**src/rtl/snake_defs_pkg.sv**
```systemverilog
// Shared definitions for the snake display path: cell encodings, grid geometry
// and the RGB565 palette.
package snake_defs;

   typedef enum logic [1:0] {
      CELL_EMPTY = 2'd0,
      CELL_BODY  = 2'd1,
      CELL_HEAD  = 2'd2,
      CELL_FOOD  = 2'd3
   } cell_t;

   localparam int unsigned GRID_W    = 30;
   localparam int unsigned GRID_H    = 17;
   localparam int unsigned CELL_LOG2 = 4;

   localparam logic [4:0] GRID_W5 = 5'(GRID_W);
   localparam logic [4:0] GRID_H5 = 5'(GRID_H);

   localparam logic [15:0] COL_EMPTY = 16'h0000;
   localparam logic [15:0] COL_BODY  = 16'h07E0;
   localparam logic [15:0] COL_HEAD  = 16'hFFE0;
   localparam logic [15:0] COL_FOOD  = 16'hF800;
   localparam logic [15:0] COL_GRID  = 16'h2104;

   function automatic logic in_grid(input logic [4:0] row, input logic [4:0] col);
      return (col < GRID_W5) && (row < GRID_H5);
   endfunction

endpackage

```
**src/rtl/snake_grid_ram.sv**
```systemverilog
// 1024x2 cell store, addressed {row, col}: one write port and two synchronous
// read ports (pixel side and game side), both read-before-write.
module snake_grid_ram
   import snake_defs::*;
(
   input  logic       clk_disp,
   input  logic       rst,
   input  logic       we,
   input  logic [9:0] wr_addr,
   input  logic [1:0] wr_data,
   input  logic [9:0] pix_addr,
   output logic [1:0] pix_data,
   input  logic [9:0] game_addr,
   input  logic       game_in_grid,
   output logic [1:0] game_data
);

   logic [1:0] mem [1024];
   logic [1:0] game_raw;
   logic       game_ok;

   // NOTE: the array and its read registers have no reset so the tools can map
   // them onto RAM; only the small qualifier flop below is reset.
   always_ff @(posedge clk_disp) begin
      if (we) mem[wr_addr] <= wr_data;
      pix_data <= mem[pix_addr];
      game_raw <= mem[game_addr];
   end

   always_ff @(posedge clk_disp or negedge rst) begin
      if (!rst) game_ok <= 1'b0;
      else      game_ok <= game_in_grid;
   end

   assign game_data = game_ok ? game_raw : 2'd0;

endmodule

```
**src/rtl/snake_pixel_render.sv**
```systemverilog
// Turns timing-generator coordinates into RGB565 pixels from the game grid,
// two cycles from inputs to rgb/sync, plus a once-per-frame step pulse.
module snake_pixel_render
   import snake_defs::*;
#(
   parameter logic [15:0] P_COL_EMPTY = COL_EMPTY,
   parameter logic [15:0] P_COL_BODY  = COL_BODY,
   parameter logic [15:0] P_COL_HEAD  = COL_HEAD,
   parameter logic [15:0] P_COL_FOOD  = COL_FOOD,
   parameter logic [15:0] P_COL_GRID  = COL_GRID,
   parameter bit          GRID_LINES  = 1'b1,
   parameter int unsigned BLINK_BIT   = 4
) (
   input  logic        clk_disp,
   input  logic        rst,
   input  logic [9:0]  x_pos,
   input  logic [9:0]  y_pos,
   input  logic        inrange,
   input  logic        h_sync_in,
   input  logic        v_sync_in,
   input  logic        wr_en,
   input  logic [4:0]  wr_row,
   input  logic [4:0]  wr_col,
   input  logic [1:0]  wr_data,
   input  logic [4:0]  rd_row,
   input  logic [4:0]  rd_col,
   output logic [1:0]  rd_data,
   output logic [15:0] rgb,
   output logic        h_sync_out,
   output logic        v_sync_out,
   output logic        frame_start
);

   logic [4:0]  col, row;
   logic        v0_d, e0_d;
   logic        v0, e0, hs0, vs0;
   logic [1:0]  cell0;
   logic [15:0] rgb_d;
   logic        vs_prev;
   logic        vs_rise;
   logic [5:0]  frame_cnt;

   assign col  = x_pos[8:4];
   assign row  = y_pos[8:4];
   assign v0_d = inrange & ~x_pos[9] & ~y_pos[9] & in_grid(row, col);
   assign e0_d = (x_pos[3:0] == 4'd0) | (y_pos[3:0] == 4'd0);

   snake_grid_ram u_ram (
      .clk_disp     (clk_disp),
      .rst          (rst),
      .we           (wr_en & in_grid(wr_row, wr_col)),
      .wr_addr      ({wr_row, wr_col}),
      .wr_data      (wr_data),
      .pix_addr     ({row, col}),
      .pix_data     (cell0),
      .game_addr    ({rd_row, rd_col}),
      .game_in_grid (in_grid(rd_row, rd_col)),
      .game_data    (rd_data)
   );

   // S1 colour select; the S0 cell read comes straight from the RAM register.
   always_comb begin
      rgb_d = 16'h0000;
      if (v0) begin
         unique case (cell_t'(cell0))
            CELL_EMPTY: rgb_d = (GRID_LINES && e0) ? P_COL_GRID : P_COL_EMPTY;
            CELL_BODY:  rgb_d = P_COL_BODY;
            CELL_HEAD:  rgb_d = P_COL_HEAD;
            CELL_FOOD:  rgb_d = frame_cnt[BLINK_BIT] ? P_COL_EMPTY : P_COL_FOOD;
         endcase
      end
   end

   // NOTE: all state below uses non-blocking assignments so every stage
   // samples the previous cycle's values regardless of statement order.
   always_ff @(posedge clk_disp or negedge rst) begin
      if (!rst) begin
         v0         <= 1'b0;
         e0         <= 1'b0;
         hs0        <= 1'b0;
         vs0        <= 1'b0;
         rgb        <= 16'h0000;
         h_sync_out <= 1'b1;
         v_sync_out <= 1'b0;
      end else begin
         v0         <= v0_d;
         e0         <= e0_d;
         hs0        <= h_sync_in;
         vs0        <= v_sync_in;
         rgb        <= rgb_d;
         h_sync_out <= hs0;
         v_sync_out <= vs0;
      end
   end

   assign vs_rise = v_sync_in & ~vs_prev;

   always_ff @(posedge clk_disp or negedge rst) begin
      if (!rst) begin
         vs_prev     <= 1'b0;
         frame_start <= 1'b0;
         frame_cnt   <= 6'd0;
      end else begin
         vs_prev     <= v_sync_in;
         frame_start <= vs_rise;
         if (vs_rise) frame_cnt <= frame_cnt + 6'd1;
      end
   end

endmodule
```
**config.mk**
```make
export PLATFORM = asap7
export DESIGN_NAME = snake_pixel_render
export DESIGN_NICKNAME = d
export VERILOG_FILES = /design/src/rtl/snake_defs_pkg.sv /design/src/rtl/snake_grid_ram.sv /design/src/rtl/snake_pixel_render.sv
export SDC_FILE = /design/constraint.sdc
export NUM_CORES = 2
export LEC_CHECK = 0
export BUFFER_PORTS_ARGS = -buffer_cell BUFx4_ASAP7_75t_R
export CORE_ASPECT_RATIO = 0.7
export CORE_MARGIN = 2
export CORE_UTILIZATION = 46
export CORNER = BC
export CTS_CLUSTER_SIZE = 16
export DETAILED_ROUTE_END_ITERATION = 10
export PLACE_DENSITY = 0.68
export SLEW_MARGIN = 15
export SYNTH_ARGS = -nofsm -noshare
export SYNTH_HDL_FRONTEND = slang
export SYNTH_SLANG_ARGS = --single-unit
```
**constraint.sdc**
```tcl
# times in ps, capacitances in fF
create_clock -name clk_disp -period 710 [get_ports clk_disp]
set_input_delay 35.5 -clock clk_disp [delete_from_list [all_inputs] [get_ports clk_disp]]
set_output_delay 35.5 -clock clk_disp [all_outputs]
set_load 5 [all_outputs]
```
* Word level (Yosys, flattened, before mapping)
Memories as Yosys holds them, arrays and structs flattened. A register that Yosys moved wholly into a read port is not among the register bits.
Index checks and enable logic that the tools add are counted.
W data, S select, Z words.
** Storage, ports and cells
- Flip-flop bits (word level) :: 30
- Memory bits (writable) :: 2048
- Input bits :: 48
- Output and inout bits :: 21
- Word-level logic and storage cells :: 43
- Memories kept :: 1
** Memories
- u_ram.mem :: words 1024, width 2, read ports 2, clocked after Yosys merged registers in 2, write ports 1, RTL line snake_grid_ram.sv:18 : logic [1:0] mem [1024];
** Cells by class
- Add/sub/neg operators :: 1
- $lt $le $gt $ge :: 6
- Equality and inequality tests :: 3
- Muxes and demuxes :: 7
- Bitwise operators :: 9
- Reductions and logical operators :: 6
** Operators with widths (number)
- $pmux W16 S4 :: 1
- $mux W16 :: 2
- $lt A5 B5 Y1 const B :: 6
- $mux W14 :: 1
- $logic_not A4 Y1 :: 2
- $add A6 B1 Y6 const B :: 1
- $and A1 B1 Y1 :: 5
- $eq A2 B2 Y1 const B :: 2
- $logic_and A1 B1 Y1 :: 3
- $not A1 Y1 :: 3
- $eq A2 B1 Y1 const B :: 1
- $logic_not A2 Y1 :: 1
- $mux W1 :: 2
- $mux W2 :: 1
- $or A1 B1 Y1 :: 1

* Longest topological paths before layout
- Word-level depth :: 5
- Depth in mapped cells :: 13
- Mapped depth without buffers :: 9

* By module
From an unflattened synthesis, not the netlist that was laid out.
** Second synthesis, totals
- Cells, all modules :: 15609
- Area total of the unflattened synthesis :: 1817.470 um^2
** Modules (own cells, without submodules)
- snake_grid_ram :: times used 1, cells an instance 15533, area an instance 1805.850 um^2, seq. area each 598.742 um^2
- snake_pixel_render :: times used 1, cells an instance 76, area an instance 11.620 um^2, seq. area each 6.444 um^2

* Worst setup path before layout
No wires, ideal clock.
- Path kind :: input to register
- Start :: input port rd_col[1]
- End :: register u_ram.game_raw[1] (read register of u_ram.mem)
- Library setup time :: 7.3 ps
- Arrival :: 272.6 ps
- Required time :: 702.7 ps
- Path slack :: 430.2 ps
- Cell stages on the path :: 12
- Buffers on the path :: 3
- Cell sequence :: BUFx6f BUFx4f BUFx3 NAND2x1 OA211x2 AO21x1 OA211x2 OR4x1 OA211x2 OR5x1 AO222x2 AO22x2
** RTL lines
- from (decl) :: RTL line snake_pixel_render.sv:26 : input logic [4:0] rd_col,
- to (decl) :: RTL line snake_grid_ram.sv:19 : logic [1:0] game_raw;

==> results summary <==
After legalization and detailed placement, the total HPWL measured 18,600 microns. The internal power contribution came out at 3.95 mW. STA classifies the critical path startpoint as an input pin. In this run the power density over the cells is 5590 nW/um^2. Setup repair after global routing left no endpoint under its margin. After clock tree synthesis, the clock-pin slew on the worst setup and hold paths is 14 ps. The arrival time at the worst endpoint is 583 ps. The per-cell routed wire length came out at 3.83 microns. In this run, post-CTS hold repair placed 53 buffers. After detailed routing, the number of remaining DRC violations is 0. The share of total power dissipated in the clock network is 44.0%. The count of pins over their slew limit came out at 0. For this design the static power due to leakage is 673 nW.

The predominant post-synthesis flop cell is DFFHQNx1. The number of placement rows came out at 137. Setup total negative slack on the finished layout was measured at 0 ps.

The area taken by flip-flops and latches is 305 sq um. The final-report hold violation count came out at 0. The tightest min-delay check is of the input pin to flop type. The post-synthesis cell type count came out at 43. The violation count after the first detailed-routing iteration came out at 1,961.

The fmax came out at 1970 MHz. The detailed router used layers up to and including M6. The CTS H-tree depth came out at 3. The fraction of power spent switching nets came out at 24.8%. The number of buffers inserted during clock tree synthesis came out at 75. The worst setup path is of the input pin to flop kind. The number of vias in the routed layout is 75,177. The smallest clock period supported by the final layout is computed as 507 ps. In the global route stage, overall resource usage came out at 14.4%. The overflow left after global routing is 0. The maximum fanout encountered on the critical timing path is 95.

The footprint of the multi-input gates is 541 sq um. The area of the die is 2370 sq um. The repair_antennas step left the layout with diodes totalling 0. The filler cells instantiated in the layout total 9,738.

The run finished with clean final reports. The net switching component of the power is 1.30 mW. In this run the count of I/O pins placed on the die edge is 69. The longest clock path from root to sink contains 3 buffers.

The wire length after detailed routing is 30,200 microns. IR analysis of the VDD net gives a maximum drop of 4.47 mV. The number of iterations in the first detailed-routing pass is 5.

Data on the critical path is required at its endpoint by 786 ps. Entering global routing, the biggest net connects 191 pins. The clock skew after layout is 12.7 ps. The clock sink count came out at 1,042. From synthesis to final layout, the design area changed by 2.23%.

The post-synthesis register bit count came out at 1,042. The number of max-capacitance violations reported is 0. The number of global-route vias before repair was 61,557. The final clock period utilization by the worst path came out at 71.5%. Detailed routing placed a total of 6110 microns of wire on M4. The number of nets still failing antenna checks after routing came out at 0. The total power of the final layout is 5.25 mW. The sequential area share after synthesis came out at 33.3%.

The nature of the critical path endpoint is a flop. The count of mapped cells out of synthesis came out at 7,798. The M3 wire length came out at 12,500 microns.

The number of warning messages in the yosys log is 3. The post-layout net count is 7,491. The die span in y came out at 41.4 microns.

The worst pin sits at a relative slew slack of 4.84%. Combinational logic burns 12.7% of the power. The share of power burned in registers came out at 43.3%. The routed length on M2 is 10,600 microns. Using the TritonRoute via totals, the vias-per-cell ratio works out to 9.56. The cell sitting at the root of the clock tree is a BUFx16f. The number of instances resized during post-cts repair is 0.

The final setup violation count came out at 0. The wire length of the first global-routing pass came out at 41,400 microns. The placeable core region is 1970 sq um. The later pin in the worst-skew pair is clocked with a latency of 92 ps. The post-CTS setup buffer count came out at 0. The horizontal extent of the die came out at 57.4 microns. The slew of the pin with the lowest slew margin came out at 305 ps. Dividing the synthesized area by the synthesized cell count gives 0.118 sq um. The CTS tree is built. The combined area of all synthesized cells is 918 sq um.

The placer congestion estimate came out at 0.646. The post-route netlist has 34.6% of its cells at a drive strength greater than 1. The async set-reset flop share out of synthesis came out at 1.73%. Input and output buffers added on the ports amount to 64. The initial utilization of the core area, before any placement, comes to 46.6%.
-- cells in the final DEF (no fill, tap or decap), types with 100 or more instances in the layout --
cell type,synthesis,layout
DFFHQNx1,1024,1024
AO21x1,427,427
OA211x2,714,714
OR2x2,154,154
OR3x1,536,532
AND2x2,221,221
NOR2x1,100,100
OA21x2,1137,1137
NAND2x1,1825,1823
INVx1,517,513
AND3x1,141,141
-- final cells by class --
type	instances	area share, %
Multi-Input combinational cell	5583	57.6
Sequential cell	1042	32.5
Clock buffer	80	3.54
Inverter	519	2.43
Timing Repair Buffer	200	2.29
Tap cell	413	1.28
Clock inverter	7	0.177
Tie cell	22	0.103
-- per-stage QoR --
| step | util, % | cell area [sq um] | hold WS [ps] | std cells | setup WS, ps |
|---|---|---|---|---|---|
| final | 47.6 | 939 | 7.44 | 7866 | 203 |
| after global routing | 47.6 | 939 | 3.06 | 7866 | 220 |
| after CTS | 47.5 | 937 | 0.630 | 7860 | 296 |
| after detailed placement | 45.5 | 898 | 31.4 | 7720 | 214 |
| after global placement | 45.5 | 898 | 31.3 | 7720 | 224 |
| after floorplan | - | 919 | 9.71 | 7818 | 430 |
-- worst max-delay path: stages --
cell     delay (ps)
BUFx10           23
INVx3            89
AND2x2           94
BUFx3            47
OA211x2          35
AO21x1           18
AO32x1           22
OA21x2           19
OR4x1            26
AO221x1          21
AO22x1           19
BUFx2            13
-- cell families after synthesis --
| family | after synthesis | synth area share, % |
|---|---|---|
| other cells | 2 | 0.00953 |
| xor+xnor | 5 | 0.0874 |
| flops | 1042 | 33.3 |
| compound gates | 2522 | 29.5 |
| buf+inv | 1171 | 7.82 |
| simple gates | 3056 | 29.3 |
-- per-layer routing --
metal | GRT usage [%] | vias to the layer above
M7 | 0 | -
M6 | 0.110 | 0
M5 | 2.58 | 49
M4 | 9.29 | 705
M3 | 25.0 | 7580
M2 | 34.5 | 40906
M1 | - | 25937
-- cells in the mapped netlist, drive strengths merged, types with 2 or more instances --
cell | n | area [sq um]
OAI21 | 29 | 3.38
DFFASRHQN | 18 | 6.82
NOR2 | 100 | 8.75
OA211 | 714 | 83.3
AND3 | 141 | 12.3
NAND2 | 1825 | 160
OA21 | 1137 | 116
OA221 | 2 | 0.467
OA31 | 4 | 0.875
AND2 | 221 | 19.3
AOI221 | 2 | 0.408
OR3 | 536 | 46.9
AO21 | 427 | 37.4
AND4 | 11 | 1.12
AO33 | 10 | 1.46
XOR2 | 4 | 0.642
AO22 | 26 | 3.43
OA33 | 13 | 1.90
OR4 | 56 | 5.72
AO222 | 5 | 0.875
DFFHQN | 1024 | 299
AO221 | 38 | 5.54
BUF | 652 | 49.1
INV | 519 | 22.7
OAI22 | 2 | 0.292
OR2 | 154 | 13.5
AOI22 | 37 | 5.39
AO32 | 34 | 3.97
AOI21 | 16 | 1.87
OR5 | 11 | 1.28
OA222 | 14 | 2.45
AOI211 | 10 | 1.75
-- worst paths after layout --
path | from | end | slack [ps] | cells after the start
setup / recovery | x_pos[5] | u_ram.pix_data[0] | 203 | 12
hold / removal | wr_data[1] | u_ram.mem[165][1] | 7 | 4
setup reg to reg | u_ram.mem[289][0] | u_ram.game_raw[0] | 407 | 11
hold reg to reg | hs0 | h_sync_out | 33 | 1
max in group asynchronous | rst | h_sync_out | 652 | 6
min in group asynchronous | rst | hs0 | 21 | 6
-- power groups by stage --
stage | registers [mW] | logic (mW) | clock network [mW]
2_1_floorplan | 2.34 | 0.525 | 0
3_3_place_gp | 2.34 | 0.630 | 0
3_5_place_dp | 2.34 | 0.631 | 0
4_1_cts | 2.27 | 0.640 | 2.30
5_1_grt | 2.27 | 0.673 | 2.37
6_report | 2.27 | 0.668 | 2.31
-- state kept, by name (all words and copies together), names as in the netlist --
| name | cells |
|---|---|
| vs0 | 1 |
| rgb | 5 |
| hs0 | 1 |
| u_ram.game_raw | 2 |
| u_ram.pix_data | 2 |
| frame_start | 1 |
| h_sync_out | 1 |
| u_ram.game_ok | 1 |
| u_ram.mem | 1020 |
| v_sync_out | 1 |
| frame_cnt | 5 |
| v0 | 1 |
| e0 | 1 |
No activity file was read; power rests on OpenSTA's default activity.
